--- src/rtl/operand_loader_pkg.sv ---
// ---------------------------------------------------------------------------
// operand_loader_pkg
// Shared definitions for the operand loader:
//   state_e    - FSM state encoding (ST_LOAD=0, ST_PRESENT=1)
//   IDX_A..D   - operand slot indices driven on load_idx
//   TXN_CNT_W  - width of the optional handshake counter
// ---------------------------------------------------------------------------
package operand_loader_pkg;

  typedef enum logic {
    ST_LOAD    = 1'b0,
    ST_PRESENT = 1'b1
  } state_e;

  localparam logic [1:0] IDX_A = 2'd0;
  localparam logic [1:0] IDX_B = 2'd1;
  localparam logic [1:0] IDX_C = 2'd2;
  localparam logic [1:0] IDX_D = 2'd3;

  localparam int unsigned TXN_CNT_W = 8;

endpackage

--- src/rtl/operand_loader.sv ---
// ---------------------------------------------------------------------------
// operand_loader
// Collects four serial W-bit beats into operand slots A..D, then presents the
// complete set to a downstream combinational stage until it is consumed.
//
// Ports:
//   clk        in   rising-edge clock
//   rst        in   asynchronous active-high reset
//   in_data    in   W   serial operand beat
//   in_valid   in   1   in_data valid
//   in_ready   out  1   beat accepted this cycle (high in LOAD)
//   clear      in   1   synchronous abort of a partial load / presented set
//   op_a..op_d out  W   assembled operand set
//   op_valid   out  1   operand set complete and stable (high in PRESENT)
//   op_ready   in   1   downstream consumes the operand set
//   load_idx   out  2   next slot to be written
//   txn_count  out  8   handshake counter (only with OPERAND_LOADER_TXN_CNT_EN)
//
// Configuration macro: OPERAND_LOADER_TXN_CNT_EN
// ---------------------------------------------------------------------------
module operand_loader
  import operand_loader_pkg::*;
#(
  parameter int unsigned W = 4
) (
  input  logic         clk,
  input  logic         rst,
  input  logic [W-1:0] in_data,
  input  logic         in_valid,
  output logic         in_ready,
  input  logic         clear,
  output logic [W-1:0] op_a,
  output logic [W-1:0] op_b,
  output logic [W-1:0] op_c,
  output logic [W-1:0] op_d,
  output logic         op_valid,
  input  logic         op_ready,
  output logic [1:0]   load_idx
`ifdef OPERAND_LOADER_TXN_CNT_EN
  ,
  output logic [TXN_CNT_W-1:0] txn_count
`endif
);

  state_e       state_q;
  logic [1:0]   load_idx_q;
  logic [W-1:0] ops_q [4];
  logic         op_valid_q;
  logic         in_ready_q;

  logic         accept_s;
  logic         handshake_s;

  // in_ready_q is high exactly in LOAD, so in_data is ignored elsewhere.
  assign accept_s    = in_valid & in_ready_q;
  assign handshake_s = op_valid_q & op_ready;

  // Load/present FSM with registered handshake outputs and operand storage.
  always_ff @(posedge clk or posedge rst) begin
    if (rst) begin
      state_q    <= ST_LOAD;
      load_idx_q <= IDX_A;
      op_valid_q <= 1'b0;
      in_ready_q <= 1'b1;
      for (int i = 0; i < 4; i++) begin
        ops_q[i] <= {W{1'b0}};
      end
    end else if (clear) begin
      // Abort wins over accept and handshake; operand contents are kept.
      state_q    <= ST_LOAD;
      load_idx_q <= IDX_A;
      op_valid_q <= 1'b0;
      in_ready_q <= 1'b1;
    end else begin
      case (state_q)
        ST_LOAD: begin
          if (accept_s) begin
            ops_q[load_idx_q] <= in_data;
            if (load_idx_q == IDX_D) begin
              state_q    <= ST_PRESENT;
              load_idx_q <= IDX_A;
              op_valid_q <= 1'b1;
              in_ready_q <= 1'b0;
            end else begin
              load_idx_q <= load_idx_q + 2'd1;
            end
          end else begin
            load_idx_q <= load_idx_q;
          end
        end
        ST_PRESENT: begin
          if (handshake_s) begin
            state_q    <= ST_LOAD;
            op_valid_q <= 1'b0;
            in_ready_q <= 1'b1;
          end else begin
            op_valid_q <= 1'b1;
          end
        end
        default: begin
          state_q    <= ST_LOAD;
          load_idx_q <= IDX_A;
          op_valid_q <= 1'b0;
          in_ready_q <= 1'b1;
        end
      endcase
    end
  end

  assign op_a     = ops_q[IDX_A];
  assign op_b     = ops_q[IDX_B];
  assign op_c     = ops_q[IDX_C];
  assign op_d     = ops_q[IDX_D];
  assign op_valid = op_valid_q;
  assign in_ready = in_ready_q;
  assign load_idx = load_idx_q;

`ifdef OPERAND_LOADER_TXN_CNT_EN
  logic [TXN_CNT_W-1:0] txn_count_q;

  // Counts completed handshakes; clear suppresses the handshake, so it never counts.
  always_ff @(posedge clk or posedge rst) begin
    if (rst) begin
      txn_count_q <= {TXN_CNT_W{1'b0}};
    end else if (handshake_s && !clear) begin
      txn_count_q <= txn_count_q + {{(TXN_CNT_W-1){1'b0}}, 1'b1};
    end else begin
      txn_count_q <= txn_count_q;
    end
  end

  assign txn_count = txn_count_q;
`endif

endmodule

--- config.mk ---
export PLATFORM = asap7
export DESIGN_NAME = operand_loader
export DESIGN_NICKNAME = d
export VERILOG_FILES = /design/src/rtl/operand_loader_pkg.sv /design/src/rtl/operand_loader.sv
export SDC_FILE = /design/constraint.sdc
export NUM_CORES = 1
export LEC_CHECK = 0
export ABC_CLOCK_PERIOD_IN_PS = 220
export BUFFER_PORTS_ARGS = -buffer_cell BUFx3_ASAP7_75t_R
export CORE_MARGIN = 1
export CORE_UTILIZATION = 25
export CORNER = TC
export CTS_CLUSTER_SIZE = 16
export DETAILED_ROUTE_END_ITERATION = 10
export GPL_ROUTABILITY_DRIVEN = 0
export HOLD_SLACK_MARGIN = 5.0
export PLACE_DENSITY = 0.52
export SLEW_MARGIN = 25
export SYNTH_ARGS = -nofsm -noshare
export SYNTH_HDL_FRONTEND = slang
export SYNTH_SLANG_ARGS = --single-unit
--- constraint.sdc ---
# times in ps, capacitances in fF
create_clock -name clk -period 220 [get_ports clk]
set_input_delay 33 -clock clk [delete_from_list [all_inputs] [get_ports clk]]
set_output_delay 33 -clock clk [all_outputs]
set_load 2 [all_outputs]
Yosys cells after proc, flatten, opt, wreduce, memory -nomap -nowiden
Cells that the tools add are included.
- logic and storage cells: 48
- register bits: 21
- equality and inequality tests: 5
- add/subtract/negate cells: 1
- mux-type cells: 21
- $lt $le $gt $ge: 2
- reductions and logical operators: 6
- bitwise gates (word level): 5
- operators with widths (kind ; count):
    16-bit bitwise mux ; 1
    1-bit 2-to-1 mux ; 11
    4-bit demux with 2-bit select ; 1
    2-bit 2-to-1 mux ; 4
    3-bit != test (second input constant) ; 2
    1-bit case mux with 2 select lines ; 3
    3-bit AND reduction ; 2
    4-bit 2-to-1 mux ; 1
    2-bit AND reduction ; 2
    3-bit >= comparator (second input constant) ; 1
    3-bit by 1-bit < comparator with 1-bit output (second input constant) ; 1
    3-bit by 2-bit != test with 1-bit output (second input constant) ; 1
    2-bit NOT with 3-bit output ; 1
    2-bit by 1-bit adder with 2-bit output (second input constant) ; 1
    1-bit bitwise AND ; 2
    2-bit == test (second input constant) ; 1
    2-bit != test (second input constant) ; 1
    1-bit NOT ; 2
    2-bit nonzero test ; 1
    1-bit logical AND ; 1

Logic depth before layout (Yosys ltp)
Gate-level depths: netlist (run 1).
- depth after elaboration: 6
- depth in mapped cells: 6
- gate-level depth less buffers: 4

Worst setup path after synthesis (run 1)
No wires, ideal clock.
- kind: reg-to-reg
- start point: register load_idx_q[1], in the netlist load_idx[1]
- end point: register ops_q, in the netlist op_d[0]
- slack: -9.8 ps
- cell stages (with the launch flop): 7
- buffers on the path: 2
- period minus slack after synthesis: 229.8 ps
- arrival time: 211.0 ps
- cell sequence: DFFASRHQNx1 BUFx6f OR2x2 OR5x1 BUFx6f NAND2x1 OA21x2
- cells in the longest elaborated chain, start to end: 6
- elaborated cells on any way between the ends: 7
- classes of those cells: 2 x order compare; 3 x mux; 1 x bitwise; 1 x reduce/logical
- RTL lines (what ; RTL line ; text):
    start, declared ; operand_loader.sv:46 ; logic [1:0] load_idx_q;
    start signal, assigned ; operand_loader.sv:85 ; load_idx_q <= load_idx_q + 2'd1;
    start signal, assigned ; operand_loader.sv:88 ; load_idx_q <= load_idx_q;
    2-bit NOT with 3-bit output (not written as such) (*) ; operand_loader.sv:78 ; ops_q[load_idx_q] <= in_data;
    3-bit >= comparator (not written as such) / 3-bit by 1-bit < comparator with 1-bit output (equally long branches) ; operand_loader.sv:78 ;
    1-bit logical AND (not written as such) ; operand_loader.sv:78 ;
    4-bit 2-to-1 mux (not written as such) ; operand_loader.sv:78 ;
    4-bit demux with 2-bit select (*) ; operand_loader.sv:78 ;
    16-bit bitwise mux (*) ; operand_loader.sv:78 ;
    end signal, assigned by index ; operand_loader.sv:66 ; ops_q[i] <= {W{1'b0}};
    end signal, assigned by index ; operand_loader.sv:78 ;
    end, declared ; operand_loader.sv:47 ; logic [W-1:0] ops_q [4];
Every way passes the cells marked *; elsewhere a longest branch is shown, timed or not.
A chain may end at the register's enable or synchronous reset.

Worst setup path in the final report (run 1)
- start point: register load_idx_q[1], in the netlist load_idx[1]
- end point: register ops_q, in the netlist op_d[1]
Same word-level chain as after synthesis.

==> impl_metrics.ini, run 1 <==
[status]
status = complete, but fails checks
violations = negative setup slack

[power]
intPower_uw = 273.1
p_sw_uw = 122.2
clockPowerShare = 0.171
irDropWorstVdd_uv = 4135
power.share.combinational = 0.424
leakage_nw = 17.36
swShare = 0.3091
seq_power_share = 0.405
p_per_area_nw_per_um2 = 18030

[sta]
rsz0062_at_grt = yes
slew_violations = 0
layout_worst_path_cycle_share = 1.027
relSlewSlack = 0.7131
holdWs_ps = 10.12
skew_ps = 5.517
worst_pin_slew_ps = 91.81
setup_viol = 13
hold_viol_final = 0
max_freq_mhz = 4425
finalSetupTns_ps = -35.00
post-route-min-period_ps = 226.0
fin_ws_ps = -6.007

[cells_and_area]
antennaDiodeCount = 0
final_core_util = 0.3810
nets = 184
drive_gt1_frac = 0.4598
final_cell_mix = BUFx3, INVx1, DFFASRHQNx1, TIEHIx1, OA21x2
final_common_cell = BUFx3
syn_to_final_growth_pct = 48.91
post_layout_nonfiller_instances = 230

[floorplanning]
start_util = 0.2558
die_y_microns = 9.674
core.rowCount = 28
dieWidth_microns = 9.674
top_level_ports = 29
die_area_sq_um = 93.59
fp.coreArea_sq_um = 57.56

[synth]
syn-cell-area_sq_um = 14.73
synth-adder-area-share = 0
synthesis.instances = 103
synth_comb_area_leader = simple AND/OR/NAND/NOR gates
synth_compound_area_frac = 0.1366
synth-simple-area-share = 0.2020
yosysWarningCount = 1
ys_types = 19
ys_seq_elements = 21
seq_area_frac_synth = 0.5406
synth-xor-area-share = 0.01089
syn_area_per_cell_sq_um = 0.1430

[detailed_routing]
drt-vias-per-instance = 5.039
routed.top_layer = M5
drt-total-wl_microns = 316
routedWlPerCell_microns = 1.374
m2_length_microns = 119
via_count = 1159
drc = 0
drt_iter0_markers = 26
ant_nets = 0
m3_length_microns = 147
wl_m4_microns = 38
first_pass_iters = 2

[global_route]
grt_use_total = 0.04389
grt_max_degree = 13
grt_pass1_vias = 1070
grt_pass1_wl_microns = 500
grt.overflow.total = 0

[placed_design]
place_inst = 213
detailed_place_hpwl_microns = 239.5
place_ws_ps = -9.933
io_buffers = 28

[min_path]
hp-start = op_ready
hold_path_class = primary input to flop

[clock_network]
clkTransAtPathRegs_ps = 38
htreeDepth = 1
insertion_delay_ps = 48
cts_buffers = 3
clk_path_buf_depth = 2
cts_tree = done
cts.sinks = 21
root_buffer = BUFx2

[setup_path]
required_ps = 251
cp.arrival_ps = 257
worstSetupPathType = flop to flop
crit_path_end_kind = flop
reg2reg_from = load_idx[1]
start_kind = flop
path_max_fanout = 8
crit_start = load_idx[1]

[run]
drv_cap = 0
-- worst max-delay path, cell delays in order (launching register included) --
cell and delay, ps:
DFFASRHQNx1 67, OR2x2 29, OR5x2 71, NAND2x1 18, OA21x2 23
-- cells in the mapped netlist (all sizes together) --
cell type,number,area [sq um]
OR5,3,0.3499
DFFASRHQN,21,7.961
OR3,5,0.4374
BUF,4,0.5103
NOR2,4,0.3499
OR4,5,0.5103
INV,24,1.064
TIEHI,1,0.04374
OR2,1,0.08748
NAND2,10,0.8748
OA21,16,1.633
AND3,1,0.08748
XNOR2,1,0.1604
AND2,2,0.1750
AO21,3,0.2624
AOI21,1,0.1166
AND4,1,0.1021
-- per-stage QoR --
step	total power [mW]	cell area, sq um
after floorplan	0.2586	15.60
after global placement	0.3215	20.05
after detailed placement	0.3229	20.05
after CTS	0.3951	21.33
after global routing	0.4095	21.93
final	0.3954	21.93
-- sequential cells by signal, indices dropped and copies added (netlist names) --
signal,flops
in_ready,1
op_a,4
state_q,1
load_idx,2
op_d,4
op_b,4
op_valid,1
op_c,4
-- kinds of logic (layout without fill, tap and decap cells) --
kind of cell           count (synthesis)  after routing
AO/OA/AOI/OAI                         20             20
XOR/XNOR                               1              1
buffers and inverters                 28             79
flip-flops                            21             21
other                                  1             21
AND/OR/NAND/NOR                       32             32
-- power groups by stage --
stage | clock [mW] | combinational, mW | sequential (mW)
after global placement | 0 | 0.157 | 0.164
final | 0.0677 | 0.168 | 0.160
after CTS | 0.0694 | 0.165 | 0.160
after floorplan | 0 | 0.0961 | 0.163
after detailed placement | 0 | 0.159 | 0.164
after global routing | 0.0722 | 0.176 | 0.161
-- cell type report --
type / instances / area [sq um]
well taps: 56 / 1.633
fillers: 305 / 35.63
inverters: 24 / 1.123
multi-input cells: 53 / 5.190
tie cells: 21 / 0.9185
repair buffers: 51 / 4.680
clock buffers: 4 / 0.4228
flip-flops and latches: 21 / 7.961
-- final timing paths --
kind | end | slack (ps) | cells after the start
min reg2reg | op_valid | 63 | 1
max in group asynchronous | op_d[1] | 133 | 4
max | op_d[1] | -6 | 4
max reg2reg | op_d[1] | -6 | 4
min in group asynchronous | state_q | 12 | 3
min | op_valid | 10 | 3
-- layer usage --
layer / track usage / vias to the layer above
M7: 0 / -
M6: 0 / 0
M2: 0.09125 / 629
M5: 0.01315 / 0
M4: 0.02883 / 13
M1: - / 447
M3: 0.08267 / 70
-- what timing repair did --
item / in CTS / in global routing
pin swaps: 2 / 4
hold buffers: 4 / 1
setup buffers: 2 / 6
endpoints found under the hold margin: 11 / 2
gates resized for setup: 14 / 0
setup endpoints to repair: 19 / 19
No activity file was read; power rests on OpenSTA's default activity.
==> run 2: changes to the inputs <==
==> constraint.sdc (replaced) <==
# times in ps, capacitances in fF
create_clock -name clk -period 220 [get_ports clk]
set_input_delay 33 -clock clk [delete_from_list [all_inputs] [get_ports clk]]
set_output_delay 33 -clock clk [all_outputs]
set_load 10 [all_outputs]
==> run 2 against run 1 <==
  * Cell area is 1.3% higher
  * Critical path type unchanged
  * Worst setup slack improved by 3.0 ps
  * The flow still finishes with violations (negative setup slack)
  * Sequential share of layout area is 0.45 points lower
  * Register-to-register slack better by 3 ps
  * Sequential power barely moved
  * Largest power group unchanged
  * Flip-flop and latch count unchanged
  * Cell count decreased by 0.43%
  * Fmax increased by 1.3%
==> impl_metrics.ini, run 2 (synthesized netlist as in run 1, its figures left out) <==
[status]
status = complete, but fails checks
violations = negative setup slack

[clock_network]
cts_tree = done
clk_path_buf_depth = 2
insertion_delay_ps = 47
htreeDepth = 1
cts_buffers = 3
cts.sinks = 21
clkTransAtPathRegs_ps = 37
root_buffer = BUFx2

[detailed_routing]
via_count = 1117
m3_length_microns = 132
m2_length_microns = 123
drc = 0
first_pass_iters = 3
drt-vias-per-instance = 4.878
routedWlPerCell_microns = 1.279
drt-total-wl_microns = 293
drt_iter0_markers = 10
wl_m4_microns = 23
ant_nets = 0

[power]
intPower_uw = 264.3
total_power_uw = 486.7
leakage_nw = 17.66
p_per_area_nw_per_um2 = 21920
irDropWorstVdd_uv = 3223
power.share.combinational = 0.560
p_sw_uw = 222.4
clockPowerShare = 0.107
swShare = 0.4570
seq_power_share = 0.333

[placed_design]
io_buffers = 28
detailed_place_hpwl_microns = 231.5
place_inst = 211

[sta]
holdWs_ps = 11.07
slew_violations = 0
layout_worst_path_cycle_share = 1.014
skew_ps = 5.020
relSlewSlack = 0.8153
rsz0062_at_grt = yes
worst_pin_slew_ps = 59.12
fin_ws_ps = -2.998
setup_viol = 11
post-route-min-period_ps = 223.0
hold_viol_final = 0
max_freq_mhz = 4484

[cells_and_area]
final_core_util = 0.3858
final_cell_mix = BUFx3, INVx1, DFFASRHQNx1, TIEHIx1, OA21x2
drive_gt1_frac = 0.4740
antennaDiodeCount = 0
post_layout_nonfiller_instances = 229
nets = 183
syn_to_final_growth_pct = 50.79
fill_cells = 283
final_common_cell = BUFx3
multi_input_area_sq_um = 5.453
regArea_sq_um = 7.961

[global_route]
grt_use_total = 0.04277
grt_max_degree = 16
grt.overflow.total = 0
grt_pass1_vias = 1123
grt_pass1_wl_microns = 491

[setup_path]
path_max_fanout = 7
crit_path_end_kind = flop
worstSetupPathType = flop to flop
required_ps = 251
cp.arrival_ps = 254
start_kind = flop

[floorplanning]
top_level_ports = 29
core.rowCount = 28
die_y_microns = 9.674
start_util = 0.2558
fp.coreArea_sq_um = 57.56
dieWidth_microns = 9.674
die_area_sq_um = 93.59

[min_path]
hold_path_class = primary input to flop

[run]
drv_cap = 0
## run 2: changes by cell type in the layout (fill, tap and decap cells not counted), sizes merged
cell / change
BUF: -1
## run 2: layout make-up
type | instances | share of cell area
sequential | 21 | 0.3585
multi-input combinational | 53 | 0.2456
timing repair buffer | 50 | 0.2167
clock buffer | 4 | 0.01313
tap | 56 | 0.07354
tie | 21 | 0.04137
inverter | 24 | 0.05121
## run 2: final timing paths
path,startpoint,endpoint,slack [ps],cells past startpoint
max,load_idx[1],op_d[1],-3,5
max in group asynchronous,rst,in_ready,110,5
max reg2reg,load_idx[1],op_d[1],-3,5
min reg2reg,op_valid,op_valid,63,1
min,clear,load_idx[1],11,3
min in group asynchronous,rst,op_a[1],21,4
## run 2: layer usage
layer,GRT usage,vias up,part of all wire
M7,0,-,0
M6,0,0,0
M5,0.02161,0,0.044
M4,0.01577,15,0.078
M3,0.07954,55,0.45
M2,0.09370,602,0.42
M1,-,445,-
## run 2: repair_timing
| item | in CTS | in global routing |
|---|---|---|
| resized for setup | 10 | 5 |
| setup buffers | 7 | 2 |
| pin swaps | 5 | 3 |
| endpoints found under the setup margin | 15 | 18 |
| hold endpoints to repair | 10 | 0 |
| hold buffers | 6 | 0 |
## run 2: power groups by stage
stage,registers [mW],logic (mW),clock network (mW)
2_1_floorplan,0.163,0.197,0
3_3_place_gp,0.164,0.258,0
3_5_place_dp,0.165,0.259,0
4_1_cts,0.161,0.271,0.0539
5_1_grt,0.164,0.281,0.0563
6_report,0.162,0.272,0.0523
## run 2: critical path: stages, from the launching register on
cell and delay, ps:
DFFASRHQNx1 70, OR2x2 30, OR5x1 45, BUFx6f 25, NAND2x1 13, OA21x2 23
## run 2: stage by stage
stage / instance area, sq um / setup TNS [ps] / worst slack (ps)
floorplan: 15.78 / -87.05 / -7.497
global placement: 20.16 / -11.54 / -3.022
detailed placement: 20.16 / -24.03 / -4.555
CTS: 21.81 / -8.746 / -1.990
global route: 22.21 / -95.94 / -8.429
finish: 22.21 / -14.40 / -2.998
==> run 3: changes to the inputs <==
--- a/config.mk
+++ b/config.mk
@@ -15,6 +15,7 @@
 export GPL_ROUTABILITY_DRIVEN = 0
 export HOLD_SLACK_MARGIN = 5.0
 export PLACE_DENSITY = 0.52
+export RECOVER_POWER = 100
 export SLEW_MARGIN = 25
 export SYNTH_ARGS = -nofsm -noshare
 export SYNTH_HDL_FRONTEND = slang
==> run 3 against run 2 <==
  * The flow still finishes with violations (negative setup slack)
  * Routed wire length unchanged
  * Critical path depth unchanged
  * Utilization decreased by 0.48 points
  * Clock power about the same
  * Clock-buffer cell count unchanged
  * Register-to-register slack about the same
  * Fmax increased by 0.16%
  * Sequential power about the same
  * Critical path type unchanged
  * Largest power group unchanged
  * Highest routed layer unchanged
==> impl_metrics.ini, run 3 (synthesized netlist as in run 1, its figures left out) <==
[status]
status = complete, but fails checks
violations = negative setup slack

[setup_path]
required_ps = 251
path_max_fanout = 7
worstSetupPathType = flop to flop
crit_path_end_kind = flop
cp.arrival_ps = 254
reg2reg_from = load_idx[1]
start_kind = flop
r2r_slack_ps = -3
r2r-end = op_d[1]
worst-r2r-cell-count = 5

[sta]
hold_viol_final = 0
max_freq_mhz = 4491
fin_ws_ps = -2.644
relSlewSlack = 0.7862
slew_violations = 0
setup_viol = 10
worst_pin_slew_ps = 68.41
layout_worst_path_cycle_share = 1.012
rsz0062_at_grt = yes
skew_ps = 4.811
post-route-min-period_ps = 222.6

[power]
p_per_area_nw_per_um2 = 21590
total_power_uw = 473.5
irDropWorstVdd_uv = 3169
leakage_nw = 16.91

[min_path]
min_path_cells = 3
hp-start = clear
hold_path_class = primary input to flop
holdPathEnd = load_idx[1]

[floorplanning]
core.rowCount = 28
top_level_ports = 29
fp.coreArea_sq_um = 57.56
die_y_microns = 9.674
dieWidth_microns = 9.674
die_area_sq_um = 93.59
start_util = 0.2558

[placed_design]
place_inst = 211
detailed_place_hpwl_microns = 231.5
io_buffers = 28

[clock_network]
cts.sinks = 21
clkTransAtPathRegs_ps = 36
clk_path_buf_depth = 2
root_buffer = BUFx2
htreeDepth = 1
cts_tree = done
insertion_delay_ps = 47
cts_buffers = 3

[global_route]
grt_use_total = 0.04277
grt.overflow.total = 0
grt_pass1_wl_microns = 491
grt_pass1_vias = 1123
grt_max_degree = 16

[detailed_routing]
drt-vias-per-instance = 4.847
routedWlPerCell_microns = 1.279
via_count = 1110
ant_nets = 0
drt-total-wl_microns = 293
first_pass_iters = 3
drc = 0
drt_iter0_markers = 13

[cells_and_area]
syn_to_final_growth_pct = 48.91
fill_cells = 296
final_common_cell = BUFx2
nets = 183
drive_gt1_frac = 0.4740
post_layout_nonfiller_instances = 229
final_cell_mix = BUFx2, INVx1, DFFASRHQNx1, TIEHIx1, BUFx3
antennaDiodeCount = 0
final_core_util = 0.3810

[run]
drv_cap = 0
## run 3: final cells by class
type	instances	area [sq um]	share of cell area
flip-flops and latches	21	7.961	0.3630
multi-input cells	53	5.453	0.2487
repair buffers	50	4.534	0.2068
well taps	56	1.633	0.07447
inverters	24	1.137	0.05186
tie cells	21	0.9185	0.04189
clock buffers	4	0.2916	0.01330
## run 3: worst max-delay path by stage
stage	endpoint	from	depth (start not counted)
finish	op_d[1]	load_idx[1]	5
detailed placement	op_a[1]	load_idx[1]	6
floorplan	op_c[0]	load_idx[0]	5
global placement	op_a[2]	load_idx[1]	6
CTS	op_d[3]	load_idx[1]	5
global route	load_idx[0]	load_idx[0]	4
## run 3: through the flow
step                cell area [sq um]  setup slack (ps)  hold WS, ps  setup TNS [ps]
detailed placement              20.16            -4.555        44.89          -24.03
CTS                             21.81            -1.990        9.176          -8.746
global route                    21.93            -8.429        9.446          -95.94
global placement                20.16            -3.022        44.09          -11.54
floorplan                       15.78            -7.497        43.67          -87.05
finish                          21.93            -2.644        11.40          -11.64
## run 3: what timing repair did
item | 4_1_cts | 5_1_grt
setup buffers | 7 | 2
pin swaps | 5 | 3
setup endpoints to repair | 15 | 18
gates resized for setup | 10 | 5
hold endpoints to repair | 10 | 0
hold buffers | 6 | 0
## run 3: critical path, stage by stage, from the launching register on
cell         delay [ps]
DFFASRHQNx1          70
OR2x2                30
OR5x1                45
BUFx6f               25
NAND2x1              13
OA21x2               23
## run 3: per-layer routing
metal,wire (microns),up-vias,part of all wire,global-route usage
M7,0,-,0,0
M6,0,0,0,0
M5,13,0,0.044,0.02161
M4,26,15,0.089,0.01577
M3,132,58,0.45,0.07954
M2,121,592,0.41,0.09370
M1,-,445,-,-
## run 3: power by group
group          switching [mW]  internal, mW  leakage (nW)
clock network          0.0335        0.0186         0.273
logic                   0.172        0.0876          12.8
registers              0.0159         0.146          3.83
total                   0.221         0.252          16.9
